--- config.mk ---
export PLATFORM = ihp-sg13g2
export DESIGN_NAME = uart_tx_param
export DESIGN_NICKNAME = d
export VERILOG_FILES = /design/src/rtl/uart_pkg.sv /design/src/rtl/uart_baud_en.sv /design/src/rtl/uart_tx_param.sv
export SDC_FILE = /design/constraint.sdc
export NUM_CORES = 1
export LEC_CHECK = 0
export BUFFER_PORTS_ARGS = -buffer_cell sg13g2_buf_2
export CAP_MARGIN = 20
export CORE_MARGIN = 25
export CORE_UTILIZATION = 40
export DETAILED_ROUTE_END_ITERATION = 8
export PLACE_DENSITY = 0.56
export SLEW_MARGIN = 20
export SYNTH_ARGS = -nofsm -noshare
export SYNTH_HDL_FRONTEND = slang
export SYNTH_SLANG_ARGS = --single-unit
--- constraint.sdc ---
create_clock -name clock -period 1.74 [get_ports clock]
set_clock_uncertainty 0.05 [all_clocks]
set_input_delay 0.261 -clock clock [delete_from_list [all_inputs] [get_ports clock]]
set_output_delay 0.261 -clock clock [all_outputs]
set_load 0.05 [all_outputs]
--- src/rtl/uart_pkg.sv ---
// Shared definitions for the parametrised UART blocks: parity modes,
// transmitter state encoding and a width helper for counters.
package uart_pkg;

  localparam int PARITY_NONE = 32'sd0;
  localparam int PARITY_EVEN = 32'sd1;
  localparam int PARITY_ODD  = 32'sd2;

  typedef enum logic [2:0] {
    ST_IDLE   = 3'd0,
    ST_START  = 3'd1,
    ST_DATA   = 3'd2,
    ST_PARITY = 3'd3,
    ST_STOP   = 3'd4
  } tx_state_e;

  // Bits needed to hold 0..value-1, never less than one.
  function automatic int clog2(input int value);
    int r;
    r = 32'sd0;
    for (int v = value - 32'sd1; v > 32'sd0; v = v >>> 1) begin
      r = r + 32'sd1;
    end
    return (r < 32'sd1) ? 32'sd1 : r;
  endfunction

endpackage

--- src/rtl/uart_baud_en.sv ---
// Bit-period timer: counts 0..CLKS_PER_BIT-1 and flags the last clock of
// each serial bit. Shared between the UART transmitter and receiver.
module uart_baud_en
  import uart_pkg::*;
#(
  parameter int CLKS_PER_BIT = 434
) (
  input  logic clock,
  input  logic reset_n,
  input  logic clear,
  output logic bit_end
);

  localparam int CNT_W = clog2(CLKS_PER_BIT);

  logic [CNT_W-1:0] count_r;

  assign bit_end = (count_r == CNT_W'(CLKS_PER_BIT - 1));

  // Free-running bit timer, held at zero while cleared and wrapping at bit end.
  always_ff @(posedge clock or negedge reset_n) begin
    if (!reset_n) begin
      count_r <= '0;
    end else if (clear) begin
      count_r <= '0;
    end else if (bit_end) begin
      count_r <= '0;
    end else begin
      count_r <= count_r + 1'b1;
    end
  end

endmodule

--- src/rtl/uart_tx_param.sv ---
// Parametrised UART transmitter: start bit, DATA_BITS LSB-first, optional
// parity, 1 or 2 stop bits. All outputs are registered from the next state.
module uart_tx_param
  import uart_pkg::*;
#(
  parameter int CLKS_PER_BIT = 434,
  parameter int DATA_BITS    = 8,
  parameter int PARITY_MODE  = 0,
  parameter int STOP_BITS    = 1
) (
  input  logic                 clock,
  input  logic                 reset_n,
  input  logic [DATA_BITS-1:0] tx_data,
  input  logic                 tx_valid,
  output logic                 tx_ready,
  output logic                 txd,
  output logic                 tx_busy,
  output logic                 tx_done
);

  localparam int BIT_W = clog2(DATA_BITS);

  if (CLKS_PER_BIT < 2 || CLKS_PER_BIT > 65535 || DATA_BITS < 5 || DATA_BITS > 9 ||
      PARITY_MODE < 0 || PARITY_MODE > 2 || STOP_BITS < 1 || STOP_BITS > 2) begin : g_param_err
    $error("uart_tx_param: illegal parameter combination");
  end

  tx_state_e          state_r, state_s;
  logic [DATA_BITS-1:0] shift_r, shift_s;
  logic [BIT_W-1:0]   bit_idx_r, bit_idx_s;
  logic               stop_idx_r, stop_idx_s;
  logic               parity_r, parity_s;
  logic               done_s, txd_s;
  logic               txd_r, ready_r, busy_r, done_r;
  logic               bit_end;

  uart_baud_en #(.CLKS_PER_BIT(CLKS_PER_BIT)) u_baud (
    .clock   (clock),
    .reset_n (reset_n),
    .clear   (state_r == ST_IDLE),
    .bit_end (bit_end)
  );

  // Next-state, datapath updates and the line level of the next state.
  always_comb begin
    state_s    = state_r;
    shift_s    = shift_r;
    bit_idx_s  = bit_idx_r;
    stop_idx_s = stop_idx_r;
    parity_s   = parity_r;
    done_s     = 1'b0;
    case (state_r)
      ST_IDLE: begin
        if (tx_valid) begin
          state_s  = ST_START;
          shift_s  = tx_data;
          parity_s = (PARITY_MODE == PARITY_ODD) ? ~^tx_data : ^tx_data;
        end else begin
          state_s = ST_IDLE;
        end
      end
      ST_START: begin
        if (bit_end) begin
          state_s   = ST_DATA;
          bit_idx_s = '0;
        end else begin
          state_s = ST_START;
        end
      end
      ST_DATA: begin
        if (bit_end) begin
          shift_s = shift_r >> 1;
          if (bit_idx_r == BIT_W'(DATA_BITS - 1)) begin
            state_s    = (PARITY_MODE != PARITY_NONE) ? ST_PARITY : ST_STOP;
            stop_idx_s = 1'b0;
          end else begin
            bit_idx_s = bit_idx_r + 1'b1;
          end
        end else begin
          state_s = ST_DATA;
        end
      end
      ST_PARITY: begin
        if (bit_end) begin
          state_s    = ST_STOP;
          stop_idx_s = 1'b0;
        end else begin
          state_s = ST_PARITY;
        end
      end
      ST_STOP: begin
        if (bit_end) begin
          if (stop_idx_r == 1'(STOP_BITS - 1)) begin
            state_s = ST_IDLE;
            done_s  = 1'b1;
          end else begin
            stop_idx_s = stop_idx_r + 1'b1;
          end
        end else begin
          state_s = ST_STOP;
        end
      end
      default: begin
        state_s = ST_IDLE;
      end
    endcase

    case (state_s)
      ST_START:  txd_s = 1'b0;
      ST_DATA:   txd_s = shift_s[0];
      ST_PARITY: txd_s = parity_s;
      default:   txd_s = 1'b1;
    endcase
  end

  // State, datapath and registered outputs.
  always_ff @(posedge clock or negedge reset_n) begin
    if (!reset_n) begin
      state_r    <= ST_IDLE;
      shift_r    <= '0;
      bit_idx_r  <= '0;
      stop_idx_r <= 1'b0;
      parity_r   <= 1'b0;
      txd_r      <= 1'b1;
      ready_r    <= 1'b1;
      busy_r     <= 1'b0;
      done_r     <= 1'b0;
    end else begin
      state_r    <= state_s;
      shift_r    <= shift_s;
      bit_idx_r  <= bit_idx_s;
      stop_idx_r <= stop_idx_s;
      parity_r   <= parity_s;
      txd_r      <= txd_s;
      ready_r    <= (state_s == ST_IDLE);
      busy_r     <= (state_s != ST_IDLE);
      done_r     <= done_s;
    end
  end

  assign txd      = txd_r;
  assign tx_ready = ready_r;
  assign tx_busy  = busy_r;
  assign tx_done  = done_r;

endmodule

--- ihp-sg13g2_excerpts/config.mk ---
# Some lines of ihp-sg13g2/config.mk
# A value set with ?= is a default, which the design's own settings replace.
export DONT_USE_CELLS += \
sg13g2_lgcp_1 \
sg13g2_sighold \
sg13g2_slgcp_1 \
sg13g2_dfrbp_2
export IO_PLACER_V ?= Metal2
export IO_PLACER_H ?= Metal3
export MIN_ROUTING_LAYER    ?= Metal2
export MAX_ROUTING_LAYER    ?= Metal5
--- ihp-sg13g2_excerpts/tech.lef ---
# Some lines of ihp-sg13g2/lef/sg13g2_tech.lef
LAYER Metal1
  TYPE ROUTING ;
  DIRECTION HORIZONTAL ;
  PITCH 0.42 ;
  WIDTH 0.16 ;
END Metal1
LAYER Metal2
  TYPE ROUTING ;
  DIRECTION VERTICAL ;
  PITCH 0.48 ;
  WIDTH 0.20 ;
END Metal2
LAYER Metal3
  TYPE ROUTING ;
  DIRECTION HORIZONTAL ;
  PITCH 0.42 ;
  WIDTH 0.20 ;
END Metal3
LAYER Metal4
  TYPE ROUTING ;
  DIRECTION VERTICAL ;
  PITCH 0.48 ;
  WIDTH 0.20 ;
END Metal4
LAYER Metal5
  TYPE ROUTING ;
  DIRECTION HORIZONTAL ;
  PITCH 0.42 ;
  WIDTH 0.20 ;
END Metal5
# Some lines of ihp-sg13g2/lef/sg13g2_stdcell.lef
SITE CoreSite
  CLASS CORE ;
  SIZE 0.48 BY 3.78 ;
END CoreSite
--- ihp-sg13g2_excerpts/setRC.tcl ---
# Some lines of ihp-sg13g2/setRC.tcl
# kohm/um and pF/um, for estimates until the routed wires are extracted.
set_layer_rc -layer Metal2 -resistance 2.53519E-03 -capacitance 1.69121E-04
set_layer_rc -layer Metal3 -resistance 1.54329E-03 -capacitance 1.82832E-04
set_layer_rc -layer Metal4 -resistance 6.31424E-04 -capacitance 1.66454E-04
set_layer_rc -layer Metal5 -resistance 6.84051E-04 -capacitance 8.57431E-05
set_wire_rc -signal -resistance 2.07259E-03 -capacitance 1.73072E-04
set_wire_rc -clock -resistance 2.48603E-03 -capacitance 1.44812E-04
--- ihp-sg13g2_excerpts/cells.lib ---
/* Excerpt of the cell library that the flow read, with its values unchanged. Cells: for some kinds
   of gate, the type with the most total area after synthesis (run 1). Some cells of the worst setup
   path after layout (run 1) are included. Some of that path's arcs have their delay table, in full.
   Everything else is left out. */
/* ihp-sg13g2/lib/sg13g2_stdcell_typ_1p20V_25C.lib */
library (sg13g2_stdcell_typ_1p20V_25C) {
  delay_model : table_lookup;
  capacitive_load_unit (1,pf);
  leakage_power_unit : "1pW";
  time_unit : "1ns";
  voltage_unit : "1V";
  nom_temperature : 25;
  nom_voltage : 1.2;
  operating_conditions (sg13g2_stdcell_typ_1p20V_25C) {
    process : 1;
    temperature : 25;
    voltage : 1.2;
  }
  lu_table_template (TIMING_DELAY_7x7ds1) {
    variable_1 : input_net_transition;
    variable_2 : total_output_net_capacitance;
  }
  cell (sg13g2_dfrbpq_1) {
    area : 48.9888;
    cell_leakage_power : 510.516;
    pin (Q) {
      direction : "output";
      function : "IQ";
    }
    pin (CLK) {
      direction : "input";
      capacitance : 0.00276968;
    }
    pin (D) {
      direction : "input";
      capacitance : 0.00141962;
    }
    pin (RESET_B) {
      direction : "input";
      capacitance : 0.00508666;
    }
    ff (IQ,IQN) {
      clear : "RESET_B'";
      clocked_on : "CLK";
      next_state : "D";
    }
  }
  cell (sg13g2_nand2_1) {
    area : 7.2576;
    cell_leakage_power : 81.2456;
    pin (Y) {
      direction : "output";
      function : "!(A*B)";
    }
    pin (A) {
      direction : "input";
      capacitance : 0.00288593;
    }
    pin (B) {
      direction : "input";
      capacitance : 0.00297812;
    }
  }
  cell (sg13g2_nor2_1) {
    area : 7.2576;
    cell_leakage_power : 82.9235;
    pin (Y) {
      direction : "output";
      function : "!(A+B)";
    }
    pin (A) {
      direction : "input";
      capacitance : 0.00304068;
    }
    pin (B) {
      direction : "input";
      capacitance : 0.00291906;
    }
  }
  cell (sg13g2_nor2_2) {
    area : 10.8864;
    pin (Y) {
      direction : "output";
      function : "!(A+B)";
      timing () {
        related_pin : "A";
        timing_sense : negative_unate;
        timing_type : combinational;
        cell_rise (TIMING_DELAY_7x7ds1) {
          index_1 ("0.0186, 0.0966, 0.174, 0.3294, 0.6408, 1.263, 2.5074");
          index_2 ("0.001, 0.0234, 0.039, 0.0648, 0.108, 0.18, 0.3");
          values ( \
            "0.0393946, 0.106203, 0.15156, 0.226241, 0.351065, 0.55913, 0.905332", \
            "0.0627281, 0.136898, 0.183051, 0.258155, 0.383367, 0.591488, 0.938075", \
            "0.0745904, 0.16073, 0.209575, 0.286174, 0.411712, 0.620061, 0.966714", \
            "0.0886413, 0.198483, 0.254663, 0.338018, 0.468399, 0.678387, 1.02547", \
            "0.103554, 0.253653, 0.325128, 0.424193, 0.570256, 0.792368, 1.14477", \
            "0.12346, 0.326083, 0.422011, 0.551189, 0.728166, 0.984079, 1.36435", \
            "0.151259, 0.4223, 0.551574, 0.725507, 0.961217, 1.27751, 1.72753" \
          );
        }
      }
    }
    pin (A) {
      direction : "input";
      capacitance : 0.00580332;
    }
    pin (B) {
      direction : "input";
      capacitance : 0.00560432;
    }
  }
  cell (sg13g2_o21ai_1) {
    area : 9.072;
    cell_leakage_power : 126.64;
    pin (Y) {
      direction : "output";
      function : "!((A1+A2)*B1)";
      timing () {
        related_pin : "A1";
        timing_sense : negative_unate;
        timing_type : combinational;
        cell_rise (TIMING_DELAY_7x7ds1) {
          index_1 ("0.0186, 0.0966, 0.174, 0.3294, 0.6408, 1.263, 2.5074");
          index_2 ("0.001, 0.0234, 0.039, 0.0648, 0.108, 0.18, 0.3");
          values ( \
            "0.0668415, 0.223627, 0.330984, 0.508018, 0.804765, 1.29807, 2.12143", \
            "0.0953483, 0.256032, 0.363672, 0.540956, 0.837477, 1.33134, 2.15476", \
            "0.113884, 0.283765, 0.391799, 0.569293, 0.86581, 1.36012, 2.18272", \
            "0.14018, 0.334521, 0.447091, 0.626565, 0.923634, 1.41808, 2.24234", \
            "0.177062, 0.419033, 0.545726, 0.737104, 1.04045, 1.5361, 2.35958", \
            "0.230108, 0.545586, 0.69841, 0.92049, 1.25197, 1.76604, 2.59242", \
            "0.311662, 0.729801, 0.929623, 1.20332, 1.59581, 2.17108, 3.04503" \
          );
        }
      }
    }
    pin (A1) {
      direction : "input";
      capacitance : 0.00337155;
    }
    pin (A2) {
      direction : "input";
      capacitance : 0.0033406;
    }
    pin (B1) {
      direction : "input";
      capacitance : 0.00320963;
    }
  }
  cell (sg13g2_or4_1) {
    area : 14.5152;
    pin (X) {
      direction : "output";
      function : "(A+B+C+D)";
      timing () {
        related_pin : "B";
        timing_sense : positive_unate;
        timing_type : combinational;
        cell_fall (TIMING_DELAY_7x7ds1) {
          index_1 ("0.0186, 0.0966, 0.174, 0.3294, 0.6408, 1.263, 2.5074");
          index_2 ("0.001, 0.0234, 0.039, 0.0648, 0.108, 0.18, 0.3");
          values ( \
            "0.181325, 0.268258, 0.309495, 0.371542, 0.469797, 0.630878, 0.897487", \
            "0.207851, 0.294941, 0.336359, 0.39829, 0.496781, 0.65741, 0.924235", \
            "0.227657, 0.315357, 0.35701, 0.419156, 0.517663, 0.678368, 0.945088", \
            "0.258387, 0.349032, 0.391333, 0.45422, 0.553224, 0.714335, 0.981001", \
            "0.302247, 0.398725, 0.442148, 0.507058, 0.606433, 0.768389, 1.03559", \
            "0.357029, 0.466293, 0.512459, 0.57855, 0.680087, 0.842298, 1.10993", \
            "0.432133, 0.563084, 0.615348, 0.686853, 0.790873, 0.955316, 1.22272" \
          );
        }
      }
    }
    pin (A) {
      direction : "input";
      capacitance : 0.00258785;
    }
    pin (B) {
      direction : "input";
      capacitance : 0.00249715;
    }
    pin (C) {
      direction : "input";
      capacitance : 0.00246439;
    }
    pin (D) {
      direction : "input";
      capacitance : 0.00238229;
    }
  }
  cell (sg13g2_xnor2_1) {
    area : 14.5152;
    cell_leakage_power : 194.767;
    pin (Y) {
      direction : "output";
      function : "!(A^B)";
    }
    pin (A) {
      direction : "input";
      capacitance : 0.00562179;
    }
    pin (B) {
      direction : "input";
      capacitance : 0.00508831;
    }
  }
}
======== Cells and area after synthesis (run 1), for the excerpt's cell types ========
instances and area
  cell type         number  area (µm²)
  dfrbpq_1          28      1371.7
  xnor2_1           11      159.7
  nand2_1           20      145.2
  nor2_1            19      137.9
  o21ai_1           12      108.9
  nor2_2            4       43.5
  or4_1             1       14.5
  other types (22)  51      556.8
  total             146     2538.1

======== Slew, load and delay along the final worst setup path (run 1) ========
Extracted parasitics: loads include the wires, and delays are computed at the effective capacitance, not at the whole load.
launch
  path type ............................... flip-flop to flip-flop
  launch clock arrival .................... 0.1961 ns
arcs
  cell type  timing arc  edge in and out  wire delay to the input (ns)  input slew (ns)  fanout  load capacitance (pF)  arc delay (ns)  arrival at the output (ns)
  dfrbpq_1   CLK to Q    rise to fall     0.0000                        0.0475           5       0.0215                 0.2182          0.4143
  or2_1      A to X      fall to fall     0.0002                        0.0735           2       0.0075                 0.1322          0.5466
  or4_1      B to X      fall to fall     0.0000                        0.0400           8       0.0436                 0.3274          0.8741
  nor2_2     A to Y      fall to rise     0.0010                        0.1606           8       0.0417                 0.2125          1.0876
  nor2_2     B to Y      rise to fall     0.0003                        0.1906           2       0.0097                 0.0758          1.1637
  o21ai_1    A1 to Y     fall to rise     0.0001                        0.0516           1       0.0043                 0.1025          1.2663
  a221oi_1   A2 to Y     rise to fall     0.0000                        0.0825           1       0.0041                 0.0969          1.3632
end of the path
  data arrival time ....................... 1.3633 ns
  required time ........................... 1.7543 ns
  slack ................................... 0.3911 ns

==> results.md, run 1 <==
Routing:
- The violation count after the first detailed-routing iteration is 48.
- The via count is 1024.
- After detailed routing, the average wire length per cell comes to 22.8 microns.
- The wire length reported by the detailed router is 3880 microns.
- The via density per instance is 6.02.
- The length of the first detailed-routing pass in iterations is 4.
- The remaining antenna violation count is 0.
- The DRC violation count after routing is 0.

Clock tree:
- The clock tree from TritonCTS is done.
- In this run the number of H-tree levels came out at 2.
- The cell at the root of the clock tree is buf_4.
- The clock insertion delay at the later pin of the skew report is 200 ps.
- After clock tree synthesis, the repair step resized 0 gates.
- Once the clock tree was built, the setup fixing pass inserted 0 buffers.
- Clock tree synthesis inserted a total of 5 buffers.
- After clock tree synthesis, the clock-pin slew on the worst setup and hold paths is 50 ps.
- Clock tree synthesis found a total of 28 sinks.
- The cts-stage hold buffer count is 0.
- The longest clock path from root to sink contains 2 buffers.

Timing:
- The number of max-fanout violations in the final report came to 0.
- The minimum period implied by the final worst setup slack is 1350 ps.
- The number of failing hold endpoints at the final stage is 0.
- The total count of max-transition violations in the final report was 0.
- The worst relative slew slack is 87.9%.
- Setup total negative slack on the finished layout was measured at 0 ps.
- Timing would allow up to 741 MHz.
- The worst hold slack after final layout is 195 ps.
- The worst path uses 77.5% of the clock period.
- Setup repair after global routing left no endpoint under its margin.
- The worst-margin pin slew is 303 ps.
- Setup violations remaining at the end of the flow were counted as 0.

Pwr:
- The maximum vdd drop is 0.00398 V.
- The net switching power figure is 0.271 mW.
- Net switching is 18.3% of the power.
- The internal portion of the total power is 1.21 mW.
- The static leakage is 213 nW.
- Power spread over the standard cell area amounts to 541 nW/um^2.
- The relative contribution of the clock network to total power is 15.7%.
- The portion of total power attributed to combinational logic is 12.2%.
- Of the total power, registers draw 72.1%.

Setup path:
- The highest fanout seen on the critical path is 8.
- The worst setup path is launched from a flop.
- The worst flop-to-flop path startpoint is u_baud.count_r[1].
- Across all register-to-register paths, the minimum setup slack is 390 ps.
- The arrival time of the worst setup path is 1360 ps.
- STA classifies the critical path endpoint as a flop.
- The critical path startpoint is u_baud.count_r[1].
- Data on the critical path is required at its endpoint by 1750 ps.
- The worst setup path is of the reg -> reg kind.

Flow run:
- The total of max-cap violations is 0.

Cells and area:
- The fraction of final layout cells with drive strength greater than 1 is 17.1%.
- Excluding fillers, the count of instances in the completed layout stands at 170.
- 0 antenna diodes ended up in the layout.
- Counting the fill cells in the layout gives 367.
- At the end of the flow, the number of nets in the layout was 183.
- From synthesis to final layout, the design area changed by 8.08%.

Status:
- The run finished with clean final reports.

Logic synthesis:
- The flip-flop and latch count after synthesis is 28.
- For this run, the register share of the synthesized area comes to 54.0%.
- The leading register cell type out of synthesis is dfrbpq_1.
- Counting every instance in the synthesized netlist gives 146.
- The post-synth net total is 157.
- The number of distinct library cells after synthesis is 29.
- For this run, the number of Yosys warnings is 1.
- The post-synthesis cell area is 2540 sq um.
- The mean cell area of the mapped netlist is 17.4 sq um.

Global route:
- The number of antenna violations at the first check in global routing is 0.
- The global-route wire length before repair is 6500 microns.
- The via count of the first global-routing pass came to 1113.
- The total grt overflow is 0.
- The overall fraction of global-route tracks in use is 3.41%.
- Entering global routing, the biggest net connects 9 pins.

Placed design:
- The placed cell count is 165.
- The final RePlAce weighted congestion is 0.463.
- The count of buffers added on input and output ports is 14.
- The placed wire-length estimate after detailed placement is 3050 microns.

Floorplanning:
- The total area inside the core boundary comes to 5990 sq um.
- The die covers 16800 sq um.
- The initial utilization of the core area, before any placement, comes to 42.4%.
- In this run the horizontal extent of the chip is 130 microns.
- The number of placement rows is 20.
- The well-tap cell count is 0.
- The count of pins on the block boundary is 15.
- From bottom edge to top edge, the die measures 130 microns.

Worst hold path:
- The type of the worst min-delay path is in -> reg.
- In this run the most critical hold path is launched from tx_data[7].
[critical path, cell delays in order, from the launching register on]
cell      delay, ps
dfrbpq_1        220
or2_1           130
or4_1           330
nor2_2          210
nor2_2           80
o21ai_1         100
a221oi_1        100
[flip-flops by register name, indices dropped and copies added, names as in the netlist, 3 cells and up]
name / flops
u_baud.count_r: 9
shift_r: 8
bit_idx_r: 3
state_r: 3
[per-stage QoR]
| step | setup WS (ps) | cell area, sq um | util, % | total power [mW] |
|---|---|---|---|---|
| floorplan | 573 | 2540 | - | 1.21 |
| global placement | 466 | 2670 | 44.6 | 1.26 |
| detailed placement | 416 | 2670 | 44.6 | 1.26 |
| CTS | 396 | 2740 | 45.8 | 1.50 |
| global route | 276 | 2740 | 45.8 | 1.55 |
| finish | 391 | 2740 | 45.8 | 1.49 |
[power by group through the flow]
stage               Clock [mW]  Combinational, mW  Sequential, mW
floorplan                    0              0.137            1.07
global placement             0              0.178            1.08
detailed placement           0              0.180            1.08
CTS                      0.244              0.183            1.07
global route             0.267              0.203            1.08
finish                   0.233              0.181            1.07
[cells in the mapped netlist (3+ instances only)]
cell / count / area, sq um
a21oi_1: 4 / 36.3
a22oi_1: 6 / 65.1
dfrbpq_1: 28 / 1370
inv_1: 6 / 32.7
nand2_1: 20 / 145
nand2b_1: 3 / 27.2
nand3_1: 4 / 36.3
nor2_1: 19 / 138
nor2_2: 4 / 43.5
o21ai_1: 12 / 109
or2_1: 3 / 27.2
xnor2_1: 11 / 160
xor2_1: 4 / 58.1
[cell usage in the layout, fill, tap and decap left out, types with 3 or more instances in the layout]
master	count
a21oi_1	4
xor2_1	4
o21ai_1	12
buf_2	14
buf_4	5
xnor2_1	11
a22oi_1	6
dfrbpq_1	28
nor2_1	19
buf_1	9
nand2_1	20
or2_1	3
nand3_1	4
nor2_2	4
inv_1	6
nand2b_1	3
[path summary, 6_finish.rpt]
path                                     endpoint  cells past startpoint
worst min register to register         shift_r[3]                      2
min in group asynchronous       u_baud.count_r[7]                      1
worst max-delay path                          txd                      6
worst max register to register                txd                      6
max in group asynchronous              shift_r[0]                      2
worst min-delay path                   shift_r[7]                      3
[per-layer routing]
layer / part of all wire (%) / GRT usage [%] / vias to the layer above / wire [microns]
Metal1: - / - / 560 / -
Metal2: 49 / 7.44 / 452 / 1910
Metal3: 49 / 6.31 / 12 / 1910
Metal4: 1.5 / 0 / 0 / 59
Metal5: 0 / 0 / - / 0
[layout make-up]
cell class | count | area [sq um] | share of cell area (%)
timing repair buffer | 23 | 192 | 7.01
inverter | 6 | 32.7 | 1.19
sequential | 28 | 1370 | 50.0
multi-input combinational | 108 | 1070 | 39.2
clock buffer | 5 | 72.6 | 2.65
[cells by family (layout without fill, tap and decap cells)]
group,after synthesis,count (layout),share of synthesized area [%]
buf+inv,10,34,3.65
simple gates,69,69,24.1
xor+xnor,15,15,8.58
mux,1,1,0.786
compound gates,23,23,8.86
flops,28,28,54.0
(Power assumes the default switching activity.)
==> run 2, diff against run 1 <==
- PLACE_DENSITY: 0.56 -> 0.58
- clock period: 1.74 -> 1.1 ns (I/O delays scaled with it)
==> run 2 against run 1 <==
The flow now finishes with violations (negative setup slack). Worst hold slack worse by 100 ps. Sequential share of layout area down 5.1 points. Via count up 13%. First-iteration DRC count up 42%. Largest cell class unchanged. Combinational power up 130%. Non-clock buffer count up 35. Cell area up 11%. Clock power up 58%.
==> results.md, run 2 (synthesized netlist as in run 1, its figures left out) <==
Routing:
- The DRC violation count after routing is 0 (unchanged).
- The wire length on Metal4 came to 29 microns (-51%).
- The wire length reported by the detailed router is 4400 microns (+13%).
- The routed length on Metal2 is 2500 microns (+31%).
- The violation count after the first detailed-routing iteration came to 68 (+42%).
- The via density per instance was 5.64 (-6.4%).
- The wire length per cell was 21.5 microns (-5.9%).
- The total length of routed Metal3 wires is 1870 microns (-2.0%).
- The via count is 1156 (+13%).
- The remaining antenna violation count is 0 (unchanged).
- The length of the first detailed-routing pass in iterations is 4 (unchanged).

Floorplanning:
- The number of placement rows is 20 (unchanged).
- The floorplan die width is 130 microns (unchanged).
- The area of the core region was 5990 sq um (unchanged).
- The floorplan die area is 16800 sq um (unchanged).
- The vertical extent of the die is 130 microns (unchanged).
- The count of pins on the block boundary is 15 (unchanged).
- The starting density of the core came to 42.4% (unchanged).
- The well-tap cell count is 0 (unchanged).

Clock tree:
- The total CTS buffers is 5 (unchanged).
- The cts-stage hold buffer count came to 0 (unchanged).
- The number of clock sinks is 28 (unchanged).
- The clock insertion delay at the later pin of the skew report came to 190 ps (about the same).
- The clock edge transition at the registers on the reported setup and hold paths came to 50 ps (about the same).
- The number of H-tree levels is 2 (unchanged).
- The tree is rooted in a buf_4.
- The clock tree from TritonCTS is done.
- The buffer levels on the longest clock path is 2 (unchanged).

Pwr:
- The maximum vdd drop is 0.00618 V (+55%).
- The portion of total power attributed to combinational logic is 16.8% (+4.6 points).
- The total power divided by cell area is 800 nW/um^2 (+48%).
- The net switching power figure is 0.460 mW (+70%).
- The sequential group share of total power is 68.1% (-4.0 points).
- The net switching share of the total power is 18.8% (+0.55 points).
- The design internal power was 1.99 mW (+64%).
- The static leakage was 197 nW (-7.7%).
- The total chip power is 2.45 mW (+65%).
- The relative contribution of the clock network to total power was 15.0% (-0.7 points).

Status:
- The flow ran to the end, but the final reports show violations.
- The checks that failed: negative setup slack.

Cells and area:
- The number of antenna cells inserted is 0 (unchanged).
- The count of fill cells added during filler insertion is 354 (-3.5%).
- The largest registers in the layout are u_baud.count_r x9, shift_r x8.
- The multi-input combinational cell area is 1100 sq um (+2.9%).
- The library cell used most frequently in the layout, excluding fill and tap cells, is buf_1.
- The fraction of final layout cells with drive strength greater than 1 is 21.5% (+4.4 points).
- The utilization after layout came to 51.1% (+5.2 points).
- The register with the most flip-flops is u_baud.count_r.
- The synthesis-to-finish area growth is 20.4%.
- In the layout the commonest cells are buf_1, dfrbpq_1, buf_2.
- The flip-flop count of the largest register after layout is 9 (unchanged).
- The area taken by flip-flops and latches is 1370 sq um (+0.13%).
- The layout net count is 218 (+19%).

Placed design:
- The placed wire-length estimate after detailed placement came to 3400 microns (+11%).
- The final RePlAce weighted congestion is 0.471 (+1.9%).
- The number of I/O port buffers was 14 (unchanged).
- The worst setup slack after placement is -63.7 ps (-479 ps).

Setup path:
- The path depth of the worst reg2reg path is 7 (+1).
- In this run the worst setup path begins at u_baud.count_r[2].
- The sort of element at the start of the critical path is a flop.
- The highest fanout seen on the critical path is 6 (-2).
- The worst setup path is captured at a flop.
- The setup path with the least slack is of type reg -> reg.
- The data required time of the worst path was 1110 ps (-640 ps).
- The arrival time of the worst setup path is 1180 ps (-180 ps).
- The worst flop-to-flop path startpoint is u_baud.count_r[2].

Timing:
- Setup repair after global routing could not meet its margin everywhere.
- The number of max-fanout violations in the final report was 0 (unchanged).
- The final critical-path setup slack came to -68.0 ps (-459 ps).
- The final-layout setup total negative slack is -292 ps (-292 ps).
- The maximum clock frequency was 856 MHz (+15%).
- The final worst-path cycle share is 106% (+29 points).
- The worst-margin pin slew is 234 ps (-69.2 ps).
- The count of endpoints failing setup in the final report was 8 (+8).
- The number of failing hold endpoints at the final stage is 0 (unchanged).
- The minimum period implied by the final worst setup slack is 1170 ps (-181 ps).
- The worst relative slew slack is 90.7% (+2.8 points).
- The worst hold slack after final layout is 90.4 ps (-105 ps).
- The total count of max-transition violations in the final report is 0 (unchanged).

Global route:
- The number of antenna violations at the first check in global routing is 0 (unchanged).
- The via count of the first global-routing pass came to 1214 (+9.1%).
- The overall fraction of global-route tracks in use came to 3.68% (+0.27 points).
- The total grt overflow is 0 (unchanged).
- The global-route wire length before repair is 7270 microns (+12%).
- The maximum number of pins on one net before global-route repair was 9 (unchanged).

Worst hold path:
- The depth of the worst hold-timing path is 3 (unchanged).
- The startpoint identified for the worst hold timing path is tx_data[7].
- The min-delay analysis places its worst path in the category in -> reg.

Flow run:
- The total of max-cap violations is 0 (unchanged).
## run 2: cell types whose count changed in the layout (fill, tap and decap cells not counted), sizes merged
cell	before	now
buf	28	63
## run 2: worst paths after layout
kind	endpoint	slack [ps]
min in group asynchronous	u_baud.count_r[8]	170
min reg2reg	shift_r[5]	250
max	txd	-70
min	shift_r[7]	90
max in group asynchronous	state_r[2]	530
max reg2reg	txd	-70
## run 2: power by group through the flow
stage / Sequential (mW) / Clock (mW) / Combinational [mW]
detailed placement: 1.68 / 0 / 0.368
floorplan: 1.69 / 0 / 0.217
global placement: 1.68 / 0 / 0.364
CTS: 1.67 / 0.381 / 0.383
global route: 1.68 / 0.410 / 0.462
finish: 1.67 / 0.368 / 0.412
## run 2: what timing repair did
| item | 4_1_cts | 5_1_grt |
|---|---|---|
| setup buffers | 9 | 5 |
| setup endpoints to repair | 11 | 23 |
| gates resized for setup | 4 | 9 |
| pin swaps | 17 | 8 |
## run 2: metrics by stage
stage                     instances  area, sq um
after global routing            205         3060
after detailed placement        193         2880
after CTS                       207         3040
after global placement          193         2880
final                           205         3060
after floorplan                 146         2540
## run 2: metal layers
metal   global-route usage [%]  up-vias  share of wire (%)
Metal5                       0        -                  0
Metal4                       0        0               0.66
Metal2                    9.33      514                 57
Metal1                       -      632                  -
Metal3                    5.79       10                 43
## run 2: cell type report
class                   count  share of cell area, %
clock buffers               5                   2.37
inverters                   6                   1.07
multi-input cells         108                   36.1
flip-flops and latches     28                   44.9
repair buffers             58                   15.5
## run 2: critical path, cell delays in order (launching register included)
cell and delay (ps):
dfrbpq_1 190, or2_1 110, or4_1 290, buf_1 100, o21ai_1 90, nand2_1 80, o21ai_1 50, a221oi_1 90
==> run 3, diff against run 2 <==
- CORE_UTILIZATION: 40 -> 52
- PLACE_DENSITY: 0.58 -> 0.74
- SYNTH_HIERARCHICAL: not set -> 1
==> run 3 against run 2 <==
The run still ends with negative setup slack unresolved. Synthesized cell count up 1.4%. Non-clock buffer count unchanged. Setup slack worse by 110 ps. Clock power down 11%. Utilization up 16 points. Power up 1.1%. Routed wire length up 5.3%. Via count up 8.1%. Fmax down 8.6%. Critical path type unchanged. Critical path depth up 2. Sequential power up 2%. Highest routed layer unchanged.
==> results.md, run 3 <==
Status:
- The flow ran to the end, but the final reports show violations.
- The checks that failed: negative setup slack.

Clock tree:
- The clock insertion delay at the later pin of the skew report is 210 ps (+20 ps).
- The number of H-tree levels is 2 (unchanged).
- The cell at the root of the clock tree is buf_2.
- The clock tree from TritonCTS is done.
- The cts-stage hold buffer count came to 0 (unchanged).
- The clock edge transition at the registers on the reported setup and hold paths came to 80 ps (+30 ps).
- The total CTS buffers is 5 (unchanged).
- The buffer levels on the longest clock path is 2 (unchanged).
- The number of clock sinks is 28 (unchanged).

Setup path:
- The worst setup path is launched from a flop.
- The data required time of the worst path was 1160 ps (+50 ps).
- STA classifies the critical path endpoint as a flop.
- The arrival time of the worst setup path came to 1340 ps (+160 ps).
- The critical path in this run is classified as reg -> reg.
- The highest fanout seen on the critical path came to 4 (-2).

Floorplanning:
- The number of placement rows was 18 (-10%).
- The floorplan die area is 14400 sq um (-14%).
- The well-tap cell count is 0 (unchanged).
- The area of the core region is 4700 sq um (-21%).
- The floorplan die width came to 120 microns (-7.5%).
- The starting density of the core was 54.2% (+12 points).
- The count of pins on the block boundary is 15 (unchanged).
- The vertical extent of the die is 120 microns (-7.5%).

Timing:
- The final critical-path setup slack is -179 ps (-111 ps).
- The final worst-path cycle share came to 116% (+10 points).
- The maximum clock frequency is 782 MHz (-8.6%).
- The total count of max-transition violations in the final report came to 0 (unchanged).
- The number of max-fanout violations in the final report is 0 (unchanged).
- The worst hold slack after final layout was 80.8 ps (-9.59 ps).
- The number of failing hold endpoints at the final stage was 0 (unchanged).
- The count of endpoints failing setup in the final report is 18 (+10).
- The worst relative slew slack is 92.7% (+2.0 points).
- The worst-margin pin slew is 184 ps (-49.7 ps).
- Setup repair after global routing could not meet its margin everywhere.
- The minimum period implied by the final worst setup slack is 1280 ps (+111 ps).
- The final-layout setup total negative slack is -2090 ps (-1800 ps).

Routing:
- The remaining antenna violation count is 0 (unchanged).
- The via density per instance is 5.95 (+5.6%).
- The highest routed metal layer is Metal4.
- The routed length on Metal2 is 2520 microns (+1.0%).
- The violation count after the first detailed-routing iteration came to 70 (+2.9%).
- The DRC violation count after routing came to 0 (unchanged).
- The wire length on Metal4 is 239 microns (+720%).
- The wire length reported by the detailed router is 4630 microns (+5.3%).
- The length of the first detailed-routing pass in iterations is 4 (unchanged).
- The total length of routed Metal3 wires was 1870 microns (-0.11%).
- The wire length per cell is 22.1 microns (+2.8%).
- The via count came to 1250 (+8.1%).

Cells and area:
- The utilization after layout is 67.5% (+16 points).
- The number of antenna cells inserted came to 0 (unchanged).
- The flip-flop count of the largest register after layout is 9 (unchanged).
- The register with the most flip-flops in the final layout is u_baud/count_r.
- Leaving out fill and tap cells, the most frequent cell in the layout is buf_1.
- The layout net count is 220 (+0.92%).
- The synthesis-to-finish area growth is 24.6%.
- The largest registers in the layout are u_baud/count_r x9, shift_r x8.
- The fraction of final layout cells with drive strength greater than 1 was 26.2% (+4.7 points).
- In the layout the commonest cells are buf_1, buf_2, dfrbpq_1.

Logic synthesis:
- The proportion of synthesized area in mux cells is 0.712% (-0.074 points).
- The area share of and/or/nand/nor cells after synthesis was 23.8% (-0.30 points).
- The number of distinct library cells after synthesis is 28 (-3.4%).
- The dominant combinational cell family by area after synthesis is simple AND/OR/NAND/NOR gates.
- The fraction of post-synthesis cell area in the top cell type by area came to 53.9% (-0.19 points).
- The compound-gate portion of the synthesized area is 8.90% (+0.040 points).
- Of all cell types, the one taking the most synthesized area is dfrbpq_1.
- The post-synthesis cell area came to 2550 sq um (+0.36%).
- The post-synth net total was 159 (+1.3%).
- The proportion of synthesized chip area in sequential cells is 53.9% (-0.19 points).
- The leading register cell type out of synthesis is dfrbpq_1.
- The most instantiated library cell after synthesis is dfrbpq_1.
- The share of the synthesized netlist area taken by xor and xnor gates is 7.41% (-1.2 points).
- The mean cell area of the mapped netlist is 17.2 sq um (-1.0%).
- In the post-synthesis netlist, the biggest area contributors are dfrbpq_1, xnor2_1, nor2_1.
- The instance count of the mapped netlist is 148 (+1.4%).
- The flip-flop and latch count after synthesis is 28 (unchanged).
- Sorting the synthesized cells by how often they occur yields dfrbpq_1, inv_1, nor2_1.
- The number of warning messages in the yosys log came to 4 (+3).

Global route:
- The overall fraction of global-route tracks in use is 4.72% (+1.0 points).
- The total grt overflow is 0 (unchanged).
- The maximum number of pins on one net before global-route repair is 9 (unchanged).
- The global-route wire length before repair came to 7520 microns (+3.4%).
- The via count of the first global-routing pass came to 1256 (+3.5%).
- The number of antenna violations at the first check in global routing is 0 (unchanged).

Pwr:
- The total chip power is 2.47 mW (+1.1%).
- The maximum vdd drop came to 0.00882 V (+43%).
- The static leakage is 115 nW (-42%).
- The total power divided by cell area came to 779 nW/um^2 (-2.6%).

Flow run:
- The total of max-cap violations is 0 (unchanged).

Worst hold path:
- The min-delay analysis places its worst path in the category in -> reg.

Placed design:
- The placed wire-length estimate after detailed placement is 3620 microns (+6.7%).
- The number of I/O port buffers came to 14 (unchanged).
- The final RePlAce weighted congestion was 0.486 (+3.2%).
-- run 3: changes by cell type after synthesis, moves of 3 or more --
cell	previous run	this run
nand2b_1	3	8
nand3_1	4	7
o21ai_1	12	9
or3_1	0	3
and2_1	1	7
nor4_1	1	5
nor2_2	4	0
inv_1	6	15
nor2_1	19	14
nand2_1	20	7
-- run 3: cell families after synthesis --
kind of cell / count (synthesis)
AO/OA/AOI/OAI: 22
XOR/XNOR: 13
buffers and inverters: 19
flip-flops: 28
multiplexers: 1
AND/OR/NAND/NOR: 65
-- run 3: worst max-delay path, stage by stage, from the launching register on --
cell	delay, ps
dfrbpq_2	200
nand2b_1	90
nor4_2	120
and2_2	130
buf_1	90
buf_8	80
nand2b_1	80
nor2_2	110
o21ai_1	100
mux2_1	120
-- run 3: cell type report --
type / instances / area [sq um]
Timing Repair Buffer: 58 / 532
Sequential cell: 28 / 1380
Clock buffer: 8 / 67.1
Fill cell: 228 / 1530
Multi-Input combinational cell: 101 / 1110
Inverter: 15 / 81.6
-- run 3: worst paths after layout --
path | startpoint | end | slack, ps | cells past startpoint
min | tx_data[7] | shift_r[7] | 80 | 3
max reg2reg | u_baud/count_r[1] | bit_idx_r[1] | -180 | 9
max in group asynchronous | reset_n | u_baud/count_r[8] | 650 | 2
min reg2reg | shift_r[1] | shift_r[1] | 270 | 2
max | u_baud/count_r[1] | bit_idx_r[1] | -180 | 9
min in group asynchronous | reset_n | state_r[0] | 140 | 1
-- run 3: where the power goes --
group,switching [mW],internal [mW],total (mW)
clock,0.204,0.122,0.326
combinational,0.237,0.195,0.432
sequential,0.0679,1.65,1.71
total,0.510,1.96,2.47
-- run 3: routing by layer --
layer   vias up  GRT usage (%)
Metal5        -              0
Metal4        0          0.464
Metal3       39           6.59
Metal2      565           12.6
Metal1      646              -
-- run 3: stage by stage --
stage,worst slack (ps),cells,area [sq um]
after floorplan,-109,148,2600
after global routing,-280,210,3180
after detailed placement,-179,193,2920
final,-179,210,3180
after CTS,-180,207,3080
after global placement,-142,193,2920
-- run 3: repair_timing --
item / 4_1_cts / 5_1_grt
setup buffers: 8 / 4
endpoints found under the hold margin: 0 / 0
pin swaps: 12 / 3
resized for setup: 8 / 13
setup endpoints to repair: 20 / 23
